File: config.mk
export PLATFORM = ihp-sg13g2
export DESIGN_NAME = fast_command_decoder
export DESIGN_NICKNAME = d
export VERILOG_FILES = /design/src/rtl/fast_command_decoder.sv
export SDC_FILE = /design/constraint.sdc
export NUM_CORES = 1
export LEC_CHECK = 0
export ABC_AREA = 1
export BUFFER_PORTS_ARGS = -buffer_cell sg13g2_buf_2
export CORE_MARGIN = 22
export CORE_UTILIZATION = 35
export DETAILED_ROUTE_END_ITERATION = 8
export GPL_TIMING_DRIVEN = 0
export PLACE_DENSITY = 0.51
export SYNTH_ARGS = -nofsm -noshare
export SYNTH_HDL_FRONTEND = slang
export SYNTH_SLANG_ARGS = --single-unit
File: constraint.sdc
create_clock -name clk320 -period 1.3 [get_ports clk320]
set_input_delay 0.195 -clock clk320 [delete_from_list [all_inputs] [get_ports clk320]]
set_output_delay 0.195 -clock clk320 [all_outputs]
set_load 0.005 [all_outputs]
File: src/rtl/fast_command_decoder.sv
// -----------------------------------------------------------------------------
// fast_command_decoder
//
// Serial-to-parallel decoder for the ETROC2 fast-command stream. Takes the
// retimed 320 Mb/s bit stream from the phase adjuster, finds the 8-bit frame
// boundary using the IDLE symbol (0xF0), locks onto it with hysteresis, and,
// while locked, emits one-cycle command pulses aligned to the 40 MHz frame.
//
// Ports:
//   clk320      in   320 MHz bit clock (single clock domain)
//   rstn        in   asynchronous active-low reset
//   fcIn        in   serial fast-command bit, MSB of each frame first
//   aligned     out  high while the decoder is locked
//   frameStrobe out  one-cycle pulse per decoded frame while locked
//   cmdCode     out  [7:0] last frame captured while locked, held between strobes
//   errCount    out  [7:0] saturating invalid-frame counter (FC_ERRCNT_EN only)
//   l1a, bcr, linkReset, chargeInj, wsStart, wsStop
//               out  one-cycle command pulses, coincident with frameStrobe
//
// Parameters:
//   LOCK_COUNT   consecutive IDLE frames at one phase needed to lock (2..15)
//   UNLOCK_COUNT consecutive invalid frames needed to drop lock (1..15)
//
// Build option:
//   FC_ERRCNT_EN  when defined, adds the errCount port and its counter.
// -----------------------------------------------------------------------------
`timescale 1ns/1ps

module fast_command_decoder #(
    parameter int LOCK_COUNT   = 4,
    parameter int UNLOCK_COUNT = 4
) (
    input  logic       clk320,
    input  logic       rstn,
    input  logic       fcIn,
    output logic       aligned,
    output logic       frameStrobe,
    output logic [7:0] cmdCode,
`ifdef FC_ERRCNT_EN
    output logic [7:0] errCount,
`endif
    output logic       l1a,
    output logic       bcr,
    output logic       linkReset,
    output logic       chargeInj,
    output logic       wsStart,
    output logic       wsStop
);

    localparam logic [1:0] SEARCH = 2'd0;
    localparam logic [1:0] CHECK  = 2'd1;
    localparam logic [1:0] LOCKED = 2'd2;

    localparam logic [7:0] CODE_IDLE      = 8'hF0;
    localparam logic [7:0] CODE_LINKRESET = 8'h33;
    localparam logic [7:0] CODE_BCR       = 8'h5A;
    localparam logic [7:0] CODE_L1A       = 8'h96;
    localparam logic [7:0] CODE_CHARGEINJ = 8'h69;
    localparam logic [7:0] CODE_WSSTART   = 8'h3C;
    localparam logic [7:0] CODE_WSSTOP    = 8'hA5;

    localparam logic [3:0] LOCK_TH   = 4'(LOCK_COUNT);
    localparam logic [3:0] UNLOCK_TH = 4'(UNLOCK_COUNT);

    logic [7:0] sr;
    logic [2:0] ph,      phNxt;
    logic [1:0] state,   stateNxt;
    logic [3:0] idleCnt, idleCntNxt;
    logic [3:0] badCnt,  badCntNxt;
    logic [3:0] badInc;
    logic       boundary;
    logic       isIdle;
    logic       codeValid;
    logic       emit;
    // Pulse vector order: {wsStop, wsStart, chargeInj, linkReset, bcr, l1a}
    logic [5:0] cmdHit;
    logic [5:0] pulses;

    assign boundary = (ph == 3'd7);
    assign isIdle   = (sr == CODE_IDLE);
    assign badInc   = (badCnt == 4'hF) ? badCnt : badCnt + 4'd1;

    assign {wsStop, wsStart, chargeInj, linkReset, bcr, l1a} = pulses;

    // Frame decode. IDLE is valid but drives no command pulse, so at most
    // one bit of cmdHit can ever be set.
    always_comb begin
        // NOTE: every signal assigned here gets a default first; a path that
        // leaves one unassigned would infer a latch.
        codeValid = 1'b1;
        cmdHit    = 6'b000000;
        case (sr)
            CODE_IDLE:      cmdHit = 6'b000000;
            CODE_L1A:       cmdHit = 6'b000001;
            CODE_BCR:       cmdHit = 6'b000010;
            CODE_LINKRESET: cmdHit = 6'b000100;
            CODE_CHARGEINJ: cmdHit = 6'b001000;
            CODE_WSSTART:   cmdHit = 6'b010000;
            CODE_WSSTOP:    cmdHit = 6'b100000;
            default:        codeValid = 1'b0;
        endcase
    end

    // Alignment FSM. emit marks a boundary whose frame is presented on the
    // outputs. The IDLE that completes the lock is presented too, so aligned
    // and the first frameStrobe rise on the same edge.
    always_comb begin
        stateNxt   = state;
        idleCntNxt = idleCnt;
        badCntNxt  = badCnt;
        phNxt      = ph + 3'd1;
        emit       = 1'b0;
        case (state)
            SEARCH: begin
                if (isIdle) begin
                    // This cycle acts as a boundary; the next one is 8 later.
                    phNxt      = 3'd0;
                    idleCntNxt = 4'd1;
                    stateNxt   = CHECK;
                end
            end
            CHECK: begin
                if (boundary) begin
                    if (!isIdle) begin
                        stateNxt = SEARCH;
                    end else if (idleCnt + 4'd1 >= LOCK_TH) begin
                        stateNxt  = LOCKED;
                        badCntNxt = 4'd0;
                        emit      = 1'b1;
                    end else begin
                        idleCntNxt = idleCnt + 4'd1;
                    end
                end
            end
            LOCKED: begin
                if (boundary) begin
                    emit = 1'b1;
                    if (codeValid) begin
                        badCntNxt = 4'd0;
                    end else begin
                        badCntNxt = badInc;
                        if (badInc >= UNLOCK_TH) begin
                            stateNxt = SEARCH;
                        end
                    end
                end
            end
            default: stateNxt = SEARCH;
        endcase
    end

    always_ff @(posedge clk320 or negedge rstn) begin
        if (!rstn) begin
            sr          <= 8'h00;
            ph          <= 3'd0;
            state       <= SEARCH;
            idleCnt     <= 4'd0;
            badCnt      <= 4'd0;
            aligned     <= 1'b0;
            frameStrobe <= 1'b0;
            cmdCode     <= CODE_IDLE;
            pulses      <= 6'b000000;
        end else begin
            // NOTE: state updates use non-blocking assignments so every
            // register samples the pre-edge values, independent of order.
            sr          <= {sr[6:0], fcIn};
            ph          <= phNxt;
            state       <= stateNxt;
            idleCnt     <= idleCntNxt;
            badCnt      <= badCntNxt;
            aligned     <= (stateNxt == LOCKED);
            frameStrobe <= emit;
            pulses      <= emit ? cmdHit : 6'b000000;
            if (emit) begin
                cmdCode <= sr;
            end
        end
    end

`ifdef FC_ERRCNT_EN
    always_ff @(posedge clk320 or negedge rstn) begin
        if (!rstn) begin
            errCount <= 8'h00;
        end else if (state == LOCKED && boundary && !codeValid && errCount != 8'hFF) begin
            errCount <= errCount + 8'd1;
        end
    end
`endif

endmodule

File: ihp-sg13g2_excerpts/config.mk
# Excerpt of ihp-sg13g2/config.mk
# A value set with ?= is a default, which the design's own settings replace.
export DONT_USE_CELLS += \
sg13g2_lgcp_1 \
sg13g2_sighold \
sg13g2_slgcp_1 \
sg13g2_dfrbp_2
export IO_PLACER_V ?= Metal2
export IO_PLACER_H ?= Metal3
export MIN_ROUTING_LAYER    ?= Metal2
export MAX_ROUTING_LAYER    ?= Metal5
File: ihp-sg13g2_excerpts/tech.lef
# Excerpt of ihp-sg13g2/lef/sg13g2_tech.lef
LAYER Metal1
  TYPE ROUTING ;
  DIRECTION HORIZONTAL ;
  PITCH 0.42 ;
  WIDTH 0.16 ;
END Metal1
LAYER Metal2
  TYPE ROUTING ;
  DIRECTION VERTICAL ;
  PITCH 0.48 ;
  WIDTH 0.20 ;
END Metal2
LAYER Metal3
  TYPE ROUTING ;
  DIRECTION HORIZONTAL ;
  PITCH 0.42 ;
  WIDTH 0.20 ;
END Metal3
LAYER Metal4
  TYPE ROUTING ;
  DIRECTION VERTICAL ;
  PITCH 0.48 ;
  WIDTH 0.20 ;
END Metal4
LAYER Metal5
  TYPE ROUTING ;
  DIRECTION HORIZONTAL ;
  PITCH 0.42 ;
  WIDTH 0.20 ;
END Metal5
# Excerpt of ihp-sg13g2/lef/sg13g2_stdcell.lef
SITE CoreSite
  CLASS CORE ;
  SIZE 0.48 BY 3.78 ;
END CoreSite
File: ihp-sg13g2_excerpts/setRC.tcl
# Excerpt of ihp-sg13g2/setRC.tcl
# Resistance in kohm and capacitance in pF, per um of wire. Final timing uses extracted values instead.
set_layer_rc -layer Metal2 -resistance 2.53519E-03 -capacitance 1.69121E-04
set_layer_rc -layer Metal3 -resistance 1.54329E-03 -capacitance 1.82832E-04
set_layer_rc -layer Metal4 -resistance 6.31424E-04 -capacitance 1.66454E-04
set_layer_rc -layer Metal5 -resistance 6.84051E-04 -capacitance 8.57431E-05
set_wire_rc -signal -resistance 2.07259E-03 -capacitance 1.73072E-04
set_wire_rc -clock -resistance 2.48603E-03 -capacitance 1.44812E-04
File: ihp-sg13g2_excerpts/cells.lib
/* Excerpt of the cell library that the flow read, with its values unchanged. Cells: for some kinds
   of gate, the type with the most total area after synthesis (run 1). Some cells of the worst setup
   path after synthesis (run 1) are included. Delay tables are given for some arcs of that path.
   Everything else is left out. */
/* ihp-sg13g2/lib/sg13g2_stdcell_typ_1p20V_25C.lib */
library (sg13g2_stdcell_typ_1p20V_25C) {
  delay_model : table_lookup;
  capacitive_load_unit (1,pf);
  leakage_power_unit : "1pW";
  time_unit : "1ns";
  voltage_unit : "1V";
  input_threshold_pct_fall : 50;
  input_threshold_pct_rise : 50;
  nom_temperature : 25;
  nom_voltage : 1.2;
  output_threshold_pct_fall : 50;
  output_threshold_pct_rise : 50;
  slew_lower_threshold_pct_fall : 20;
  slew_lower_threshold_pct_rise : 20;
  slew_upper_threshold_pct_fall : 80;
  slew_upper_threshold_pct_rise : 80;
  operating_conditions (sg13g2_stdcell_typ_1p20V_25C) {
    process : 1;
    temperature : 25;
    voltage : 1.2;
  }
  lu_table_template (TIMING_DELAY_7x7ds1) {
    variable_1 : input_net_transition;
    variable_2 : total_output_net_capacitance;
  }
  cell (sg13g2_dfrbpq_1) {
    area : 48.9888;
    cell_leakage_power : 510.516;
    pin (Q) {
      direction : "output";
      function : "IQ";
      max_capacitance : 0.3;
      timing () {
        related_pin : "CLK";
        timing_sense : non_unate;
        timing_type : rising_edge;
        cell_rise (TIMING_DELAY_7x7ds1) {
          index_1 ("0.0186, 0.0966, 0.174, 0.3294, 0.6408, 1.263, 2.5074");
          index_2 ("0.001, 0.0234, 0.039, 0.0648, 0.108, 0.18, 0.3");
          values ( \
            "0.156312, 0.221556, 0.264872, 0.336742, 0.456284, 0.655461, 0.98727", \
            "0.193883, 0.259702, 0.303134, 0.374646, 0.494267, 0.693571, 1.02603", \
            "0.219552, 0.28525, 0.328671, 0.400172, 0.519756, 0.718981, 1.05283", \
            "0.258003, 0.323679, 0.367198, 0.438686, 0.558207, 0.75734, 1.0894", \
            "0.313349, 0.378983, 0.422406, 0.494019, 0.613563, 0.812697, 1.14462", \
            "0.389671, 0.455303, 0.498808, 0.570266, 0.689911, 0.889149, 1.22102", \
            "0.492522, 0.55849, 0.601935, 0.673454, 0.793027, 0.992345, 1.32417" \
          );
        }
      }
    }
    pin (CLK) {
      direction : "input";
      capacitance : 0.00276968;
    }
    pin (D) {
      direction : "input";
      capacitance : 0.00141962;
    }
    pin (RESET_B) {
      direction : "input";
      capacitance : 0.00508666;
    }
    ff (IQ,IQN) {
      clear : "RESET_B'";
      clocked_on : "CLK";
      next_state : "D";
    }
  }
  cell (sg13g2_inv_1) {
    area : 5.4432;
    cell_leakage_power : 63.0032;
    pin (Y) {
      direction : "output";
      function : "!(A)";
      max_capacitance : 0.3;
    }
    pin (A) {
      direction : "input";
      capacitance : 0.00286745;
    }
  }
  cell (sg13g2_nand2_1) {
    area : 7.2576;
    cell_leakage_power : 81.2456;
    pin (Y) {
      direction : "output";
      function : "!(A*B)";
      max_capacitance : 0.3;
    }
    pin (A) {
      direction : "input";
      capacitance : 0.00288593;
    }
    pin (B) {
      direction : "input";
      capacitance : 0.00297812;
    }
  }
  cell (sg13g2_nand3_1) {
    area : 9.072;
    pin (Y) {
      direction : "output";
      function : "!(A*B*C)";
      max_capacitance : 0.3;
      timing () {
        related_pin : "A";
        timing_sense : negative_unate;
        timing_type : combinational;
        cell_fall (TIMING_DELAY_7x7ds1) {
          index_1 ("0.0186, 0.0966, 0.174, 0.3294, 0.6408, 1.263, 2.5074");
          index_2 ("0.001, 0.0234, 0.039, 0.0648, 0.108, 0.18, 0.3");
          values ( \
            "0.0439296, 0.180243, 0.273306, 0.426913, 0.684112, 1.11264, 1.82685", \
            "0.0694206, 0.217081, 0.310674, 0.464647, 0.722055, 1.15111, 1.86538", \
            "0.0856332, 0.252329, 0.347774, 0.502035, 0.759518, 1.18809, 1.90242", \
            "0.108146, 0.311207, 0.416124, 0.575859, 0.834069, 1.2623, 1.97746", \
            "0.140848, 0.401689, 0.527262, 0.708536, 0.98259, 1.41476, 2.12781", \
            "0.187646, 0.531913, 0.692326, 0.915855, 1.23504, 1.70455, 2.43509", \
            "0.254861, 0.712685, 0.926169, 1.21319, 1.61689, 2.17871, 2.99382" \
          );
        }
      }
    }
    pin (A) {
      direction : "input";
      capacitance : 0.00287977;
    }
    pin (B) {
      direction : "input";
      capacitance : 0.00300949;
    }
    pin (C) {
      direction : "input";
      capacitance : 0.00297917;
    }
  }
  cell (sg13g2_nor2_1) {
    area : 7.2576;
    cell_leakage_power : 82.9235;
    pin (Y) {
      direction : "output";
      function : "!(A+B)";
      max_capacitance : 0.3;
    }
    pin (A) {
      direction : "input";
      capacitance : 0.00304068;
    }
    pin (B) {
      direction : "input";
      capacitance : 0.00291906;
    }
  }
  cell (sg13g2_nor2_2) {
    area : 10.8864;
    pin (Y) {
      direction : "output";
      function : "!(A+B)";
      max_capacitance : 0.3;
      timing () {
        related_pin : "B";
        timing_sense : negative_unate;
        timing_type : combinational;
        cell_fall (TIMING_DELAY_7x7ds1) {
          index_1 ("0.0186, 0.0966, 0.174, 0.3294, 0.6408, 1.263, 2.5074");
          index_2 ("0.001, 0.0234, 0.039, 0.0648, 0.108, 0.18, 0.3");
          values ( \
            "0.0197571, 0.0476104, 0.0650549, 0.0937577, 0.141823, 0.221673, 0.354802", \
            "0.0386333, 0.0870498, 0.10944, 0.141944, 0.191559, 0.271936, 0.405015", \
            "0.0485818, 0.112864, 0.141504, 0.180362, 0.23623, 0.320312, 0.454285", \
            "0.060578, 0.150354, 0.188545, 0.239802, 0.308881, 0.40617, 0.549165", \
            "0.0757694, 0.202549, 0.257308, 0.327136, 0.420615, 0.5438, 0.714947", \
            "0.0931214, 0.270547, 0.349765, 0.451501, 0.580804, 0.751288, 0.973879", \
            "0.108972, 0.352664, 0.46555, 0.612956, 0.803258, 1.04346, 1.35258" \
          );
        }
      }
    }
    pin (A) {
      direction : "input";
      capacitance : 0.00580332;
    }
    pin (B) {
      direction : "input";
      capacitance : 0.00560432;
    }
  }
  cell (sg13g2_o21ai_1) {
    area : 9.072;
    cell_leakage_power : 126.64;
    pin (Y) {
      direction : "output";
      function : "!((A1+A2)*B1)";
      max_capacitance : 0.3;
    }
    pin (A1) {
      direction : "input";
      capacitance : 0.00337155;
    }
    pin (A2) {
      direction : "input";
      capacitance : 0.0033406;
    }
    pin (B1) {
      direction : "input";
      capacitance : 0.00320963;
    }
  }
}
== Cells and area after synthesis (run 1), for the excerpt's cell types ==
{| class="wikitable"
|+ Instances and area
! library cell !! count !! area (µm²)
|-
| dfrbpq_1 || 36 || 1,763.6
|-
| nor2_1 || 35 || 254.0
|-
| nand2_1 || 32 || 232.2
|-
| inv_1 || 28 || 152.4
|-
| o21ai_1 || 10 || 90.7
|-
| nor2_2 || 7 || 76.2
|-
| nand3_1 || 2 || 18.1
|-
| types not in the excerpt (11) || 48 || 515.3
|-
| total || 198 || 3,102.6
|}

== Worst setup path after synthesis (run 1), arc by arc ==
OpenSTA, ideal clock, no wires.

* Path type: register -> register
* Launch clock arrival: 0.0000 ns

{| class="wikitable"
|+ Arc by arc
! library cell !! pins !! edges !! input slew (ns) !! fanout !! load capacitance (pF) !! cell delay (ns)
|-
| dfrbpq_1 || CLK to Q || rise to rise || 0.0000 || 5 || 0.0168 || 0.1932
|-
| nand2_2 || B to Y || rise to fall || 0.0777 || 4 || 0.0176 || 0.0912
|-
| nor2_2 || A to Y || fall to rise || 0.0719 || 2 || 0.0086 || 0.0797
|-
| nand3_1 || A to Y || rise to fall || 0.0578 || 1 || 0.0055 || 0.0850
|-
| nor2_2 || B to Y || fall to rise || 0.0752 || 3 || 0.0117 || 0.0832
|-
| nor2_2 || B to Y || rise to fall || 0.0742 || 8 || 0.0339 || 0.0899
|-
| buf_8 || A to X || fall to fall || 0.0695 || 10 || 0.0478 || 0.1039
|-
| nor4_2 || D to Y || fall to rise || 0.0348 || 1 || 0.0014 || 0.0698
|}

* Arrival time: 0.7959 ns
* Required time: 1.1654 ns
* Slack: 0.3695 ns

==> reports/metrics.cfg, run 1 <==
[run_status]
outcome = completed

[synth]
synth-seq-area-share_pct = 56.8
synth_top_area_share_pct = 56.8
synth_comb_area_leader = simple AND/OR/NAND/NOR gates
syn_area_per_cell_sq_um = 15.7
ys_top_cells_by_area = dfrbpq_1 57%, nor2_1 8.2%, nand2_1 7.5%, nand2_2 5.3%, inv_1 4.9%
yosys.area_share.simple_pct = 30.9
synth_nets = 201
synth_seq_cells = 36
synth-xor-area-share_pct = 0
syn_inst = 198
synth_area_sq_um = 3100
synth_compound_area_share_pct = 5.03
yosys.area.top_type = dfrbpq_1
synth_warnings = 1
ys_types = 18
synth_mux_area_share_pct = 0

[routing]
wl_metal4_um = 89
drtPass1Iterations = 4
viasPerCell = 5.37
wl_um = 4690
wl_per_cell_um = 19.4
drtIter0Drc = 36
wl_metal2_um = 2240
ant_nets = 0
vias = 1299
drc = 0
wl_metal3_um = 2360

[die]
taps = 0
fp.dieH_um = 138
start_util_pct = 36.5
rows = 24
io_pins = 19
die_x_um = 138
dieArea_sq_um = 19100
core_region_area_sq_um = 8490

[clock_network]
cts_root_buf = buf_4
clock-sinks = 36
clk_latency_ns = 0.23
htreeDepth = 3
cts_buffers = 9
cts_tree = built
path_clk_slew_ns = 0.04
postCtsHoldBufs = 0
clockBufferDepth = 2

[setup_path]
path_buf_inv = 2
crit_path_frequent_cell = nor2_2
worstPathRequired_ns = 1.39
endpoint_kind = flop
worstPathCellList = nand2_2, nor2_2, nand3_1, nor2_2, nor2_2, buf_8, buf_2, nor4_2
max_stage_delay_ns = 0.23
cp-start-kind = flop
worst_path_max_delay_cell = dfrbpq_1
cp-startpoint = sr[5]$_DFF_PN0_
critPathTopFamily = simple AND/OR/NAND/NOR gates
r2r_start = sr[5]$_DFF_PN0_
path_class = reg2reg
path_max_fanout = 8
cp.arrival_ns = 1.26

[timing]
drv_fanout = 0
worst_pin_slew_ns = 0.231
setup_violations = 0
drv_slew = 0
finalCriticalPeriod_ns = 1.17
timing.final.crit_share_pct = 90.2
relSlewSlack_pct = 90.8
rsz0062_at_grt = no
finalHoldViolCount = 0
max_freq_ghz = 0.853
clock_skew_ns = 0.00600
tns_ns = 0
hold_ws_ns = 0.0560

[layout]
regArea_sq_um = 1760
multi_input_area_sq_um = 1110
diodes = 0
syn2layout_area_growth_pct = 13.3
nNetsFinal = 243
drive_above_1_share_pct = 24.8
fillCellCount = 536
postLayoutCellArea_sq_um = 3520

[job]
drv_cap = 0

[placement]
routabilityCongestion = 0.497
port_buffers = 18
dp_hpwl_um = 3510
placed_area_sq_um = 3320

[global_routing]
grt_first_pass_wirelength_um = 7690
grt_usage_pct = 3.75
antenna_found_initial = 0
grt_overflow_total = 0
grt_start_max_net_pins = 9
grt_pass1_vias = 1350

[power_and_ir_drop]
finalPower_mw = 2.20
power.leakage_nw = 323
power.density_nw_per_um2 = 627
ir_drop_mv = 4.10

[hold_path]
hold_start = fcIn
hold_path.class = in2reg

[logic make-up (layout without fill, tap and decap cells)]
kind of cell / count (synthesis) / count (layout)
and+or+nand+nor: 112 / 112
buffers and inverters: 33 / 77
AOI/OAI and AO/OA: 17 / 17
DFF: 36 / 36
[placed cells by master (no fill, tap or decap)]
master / Yosys / layout
o21ai_1: 10 / 10
buf_8: 2 / 2
nand2_1: 32 / 32
nand3_1: 2 / 2
nor2_1: 35 / 35
inv_1: 28 / 32
nand2_2: 15 / 15
nor2_2: 7 / 7
buf_2: 0 / 20
nor3_1: 7 / 7
nor2b_1: 7 / 7
inv_2: 2 / 2
buf_1: 0 / 11
inv_4: 1 / 1
buf_4: 0 / 9
dfrbpq_1: 36 / 36
a21oi_1: 6 / 6
nor2b_2: 3 / 3
nor4_2: 1 / 1
a22oi_1: 1 / 1
nand2b_1: 3 / 3
[final timing paths]
check | to | slack, ns | cells after the start
min in group asynchronous | pulses[2]$_DFF_PN0_ | 0.47 | 3
min | sr[0]$_DFF_PN0_ | 0.06 | 1
max reg2reg | pulses[4]$_DFF_PN0_ | 0.13 | 8
min reg2reg | sr[6]$_DFF_PN0_ | 0.26 | 0
max | pulses[4]$_DFF_PN0_ | 0.13 | 8
max in group asynchronous | cmdCode[2]$_DFFE_PN0P_ | 0.69 | 3
[cells in the mapped netlist]
cell and count:
dfrbpq_1 36, nor2_1 35, nand2_1 32, inv_1 28, nand2_2 15, o21ai_1 10
nor2_2 7, nor2b_1 7, nor3_1 7, a21oi_1 6, nand2b_1 3, nor2b_2 3
buf_8 2, inv_2 2, nand3_1 2, a22oi_1 1, inv_4 1, nor4_2 1
[per-layer routing]
metal / vias to the layer above / GRT usage, % / share of wire (%)
Metal1: 717 / - / -
Metal5: - / 0 / 0
Metal4: 0 / 0 / 1.9
Metal2: 566 / 8.27 / 48
Metal3: 16 / 6.87 / 50
[stage by stage]
step           instances  util (%)  worst slack, ns
6_report             242      41.4            0.127
5_1_grt              242      41.4           0.0150
4_1_cts              237      41.0           0.0558
3_5_place_dp         224      39.1         0.000916
3_3_place_gp         216      38.5            0.198
2_1_floorplan        198         -            0.370
[worst reg2reg max path: stages (launching register included)]
cell and delay (ns):
dfrbpq_1 0.23, nand2_2 0.11, nor2_2 0.09, nand3_1 0.09, nor2_2 0.10, nor2_2 0.09
buf_8 0.09, buf_2 0.13, nor4_2 0.10
[timing repair]
action,4_1_cts,5_1_grt
gates resized for setup,1,1
pin swaps,0,2
endpoints found under the setup margin,3,11
setup buffers,0,5
[flip-flops by register name, summed over array words and instances (netlist names)]
register	flops
aligned	1
badCnt	4
cmdCode	8
frameStrobe	1
idleCnt	4
ph	3
pulses	6
sr	8
state	1
[where the power goes]
group,switching [mW],internal (mW)
sequential,0.0258,1.55
clock,0.250,0.262
combinational,0.0689,0.0467
[area by class of cell]
cell class / count / share of cell area, %
clock inverter: 4 / 0.619
timing repair buffer: 31 / 7.43
sequential: 36 / 50.2
multi-input combinational: 129 / 31.7
clock buffer: 9 / 3.72
buffer: 2 / 1.34
inverter: 31 / 5.06
Note: power is estimated with default switching activity, not from simulation.
==> inputs of run 2 (changes only) <==
--- a/config.mk
+++ b/config.mk
@@ -5,13 +5,13 @@
 export SDC_FILE = /design/constraint.sdc
 export NUM_CORES = 1
 export LEC_CHECK = 0
-export ABC_AREA = 1
 export BUFFER_PORTS_ARGS = -buffer_cell sg13g2_buf_2
 export CORE_MARGIN = 22
 export CORE_UTILIZATION = 35
+export CTS_CLUSTER_SIZE = 6
 export DETAILED_ROUTE_END_ITERATION = 8
 export GPL_TIMING_DRIVEN = 0
-export PLACE_DENSITY = 0.51
+export PLACE_DENSITY = 0.52
 export SYNTH_ARGS = -nofsm -noshare
 export SYNTH_HDL_FRONTEND = slang
 export SYNTH_SLANG_ARGS = --single-unit
==> reports/metrics.cfg, run 2 <==
[timing]
worst_pin_slew_ns = 0.242
drv_fanout = 0
finalHoldViolCount = 0
setup_violations = 0
tns_ns = 0
timing.final.crit_share_pct = 99.8
finalCriticalPeriod_ns = 1.30
max_freq_ghz = 0.771
clock_skew_ns = 0.00606
rsz0062_at_grt = yes
drv_slew = 0
relSlewSlack_pct = 90.3

[clock_network]
cts_root_buf = buf_4
clock-sinks = 36
htreeDepth = 3
clk_latency_ns = 0.23
clockBufferDepth = 2
cts_buffers = 9
cts_tree = built
path_clk_slew_ns = 0.04

[die]
fp.dieH_um = 136
die_x_um = 136
io_pins = 19
core_region_area_sq_um = 8320
rows = 24
taps = 0
start_util_pct = 35.6
dieArea_sq_um = 18500

[synth]
yosys.area_share.simple_pct = 24.7
ys_types = 32
synth-xor-area-share_pct = 0.982
synth_mux_area_share_pct = 3.93
synth_compound_area_share_pct = 5.27
ys_top_cells_by_area = dfrbpq_1 60%, nor2b_1 3.4%, nand4_1 3.3%, nand3_1 3.1%, mux2_2 2.7%
synth_top_area_share_pct = 59.6
synth_seq_cells = 36
yosys.area.top_type = dfrbpq_1
syn_inst = 153
synth_area_sq_um = 2960
ys.flop_type = dfrbpq_1
synth_most_common_cell = dfrbpq_1
syn_area_per_cell_sq_um = 19.3
synth-seq-area-share_pct = 59.6
synth_comb_area_leader = simple AND/OR/NAND/NOR gates
synth_nets = 156
synth_warnings = 1
synth_top_cells_by_count = 36 x dfrbpq_1, 11 x nor2b_1, 10 x inv_1, 10 x nand2_1, 10 x nand3_1

[setup_path]
worstPathRequired_ns = 1.39
critPathCapture = pulses[1]$_DFF_PN0_
ff2ff_setup_slack_ns = 0.002
worstPathCellList = nor2_2, nand4_1, buf_2, or4_1, and2_1, buf_8, buf_16, buf_16, nor3_2
path_max_fanout = 8
worst_path_max_delay_cell = dfrbpq_2
cp-startpoint = sr[0]$_DFF_PN0_
r2r_start = sr[0]$_DFF_PN0_
crit_path_frequent_cell = buf_16
cp.arrival_ns = 1.39
endpoint_kind = flop
reg2regPathDepth = 9
max_stage_delay_ns = 0.21
path_class = reg2reg
cp-start-kind = flop
reg2reg_to = pulses[1]$_DFF_PN0_

[job]
drv_cap = 0

[routing]
ant_nets = 0
drtIter0Drc = 85
wl_per_cell_um = 25.0
vias = 1288
wl_metal4_um = 114
wl_um = 5310
wl_metal2_um = 3010
viasPerCell = 6.08
drc = 0
wl_metal3_um = 2190
drtPass1Iterations = 5

[layout]
nNetsFinal = 213
syn2layout_area_growth_pct = 21.8
diodes = 0
drive_above_1_share_pct = 27.8
final_common_cell = dfrbpq_1
largest_registers = cmdCode: 8 flops, sr: 8 flops, pulses: 6 flops
layout.cells.most_common_list = 27 x dfrbpq_1, 26 x buf_1, 21 x buf_2
utilization_pct = 43.3

[placement]
dp_hpwl_um = 3610
port_buffers = 18
routabilityCongestion = 0.494

[global_routing]
grt_first_pass_wirelength_um = 8620
grt_start_max_net_pins = 9
grt_usage_pct = 4.47
antenna_found_initial = 0
grt_overflow_total = 0
grt_pass1_vias = 1334

[power_and_ir_drop]
finalPower_mw = 2.26
power.leakage_nw = 311
power.density_nw_per_um2 = 627
ir_drop_mv = 3.60

[hold_path]
hold_path.class = in2reg

[run_status]
outcome = completed

## run 2: cell types whose count changed in the layout (fill, tap and decap cells not counted), moves of 5 or more
cell | previous run | this run
and2_1 | 0 | 6
nor3_2 | 0 | 5
buf_1 | 11 | 26
a21oi_1 | 6 | 0
dfrbpq_2 | 0 | 9
nand2_2 | 15 | 0
nand4_1 | 0 | 9
nand3_1 | 2 | 10
dfrbpq_1 | 36 | 27
inv_1 | 32 | 13
nor2_1 | 35 | 7
nand2_1 | 32 | 10
## run 2: worst min path at each step
stage	from	end	slack (ns)	depth (start not counted)
6_report	fcIn	sr[0]$_DFF_PN0_	0.05	1
5_1_grt	fcIn	sr[0]$_DFF_PN0_	0.03	1
4_1_cts	fcIn	sr[0]$_DFF_PN0_	0.05	1
3_5_place_dp	sr[5]$_DFF_PN0_	sr[6]$_DFF_PN0_	0.24	0
3_3_place_gp	sr[5]$_DFF_PN0_	sr[6]$_DFF_PN0_	0.23	0
2_1_floorplan	sr[5]$_DFF_PN0_	sr[6]$_DFF_PN0_	0.22	0
## run 2: layout make-up
class	instances	area, sq um
Clock buffer	9	131
Timing Repair Buffer	47	439
Fill cell	506	4710
Multi-Input combinational cell	101	1080
Clock inverter	4	21.8
Inverter	10	59.9
Sequential cell	36	1780
Buffer	5	92.5
## run 2: repair_timing
| item | 4_1_cts | 5_1_grt |
|---|---|---|
| hold buffers | 0 | 0 |
| resized for setup | 22 | 5 |
| pin swaps | 8 | 9 |
| endpoints found under the setup margin | 21 | 20 |
| setup buffers | 17 | 6 |
## run 2: power breakdown
part / internal (mW) / switching (mW) / total [mW]
sequential: 1.56 / 0.0313 / 1.59
combinational: 0.0677 / 0.0809 / 0.149
clock: 0.262 / 0.259 / 0.522
## run 2: metrics by stage
step           cells  setup WS (ns)  instance area, sq um  hold WS, ns
5_1_grt          212        -0.0838                  3600       0.0261
3_3_place_gp     171         -0.142                  3120        0.231
4_1_cts          207       -0.00983                  3570       0.0473
3_5_place_dp     177         -0.361                  3160        0.235
6_report         212        0.00226                  3600       0.0536
2_1_floorplan    153         0.0623                  2960        0.218
## run 2: cell families after synthesis
| group | count (synthesis) |
|---|---|
| compound gates | 15 |
| xor+xnor | 2 |
| buf+inv | 16 |
| flops | 36 |
| mux | 6 |
| simple gates | 78 |
## run 2: worst max-delay path, delay by kind of cell (launching register included)
kind | cells | cell delay (ns)
and+or+nand+nor | 5 | 0.60
buffers and inverters | 4 | 0.34
DFF | 1 | 0.21
## run 2: metal layers
metal	part of all wire (%)	vias to the layer above	track usage, %
Metal5	0	-	0
Metal4	2.1	0	0
Metal3	41	22	6.25
Metal2	57	590	12.4
Metal1	-	676	-
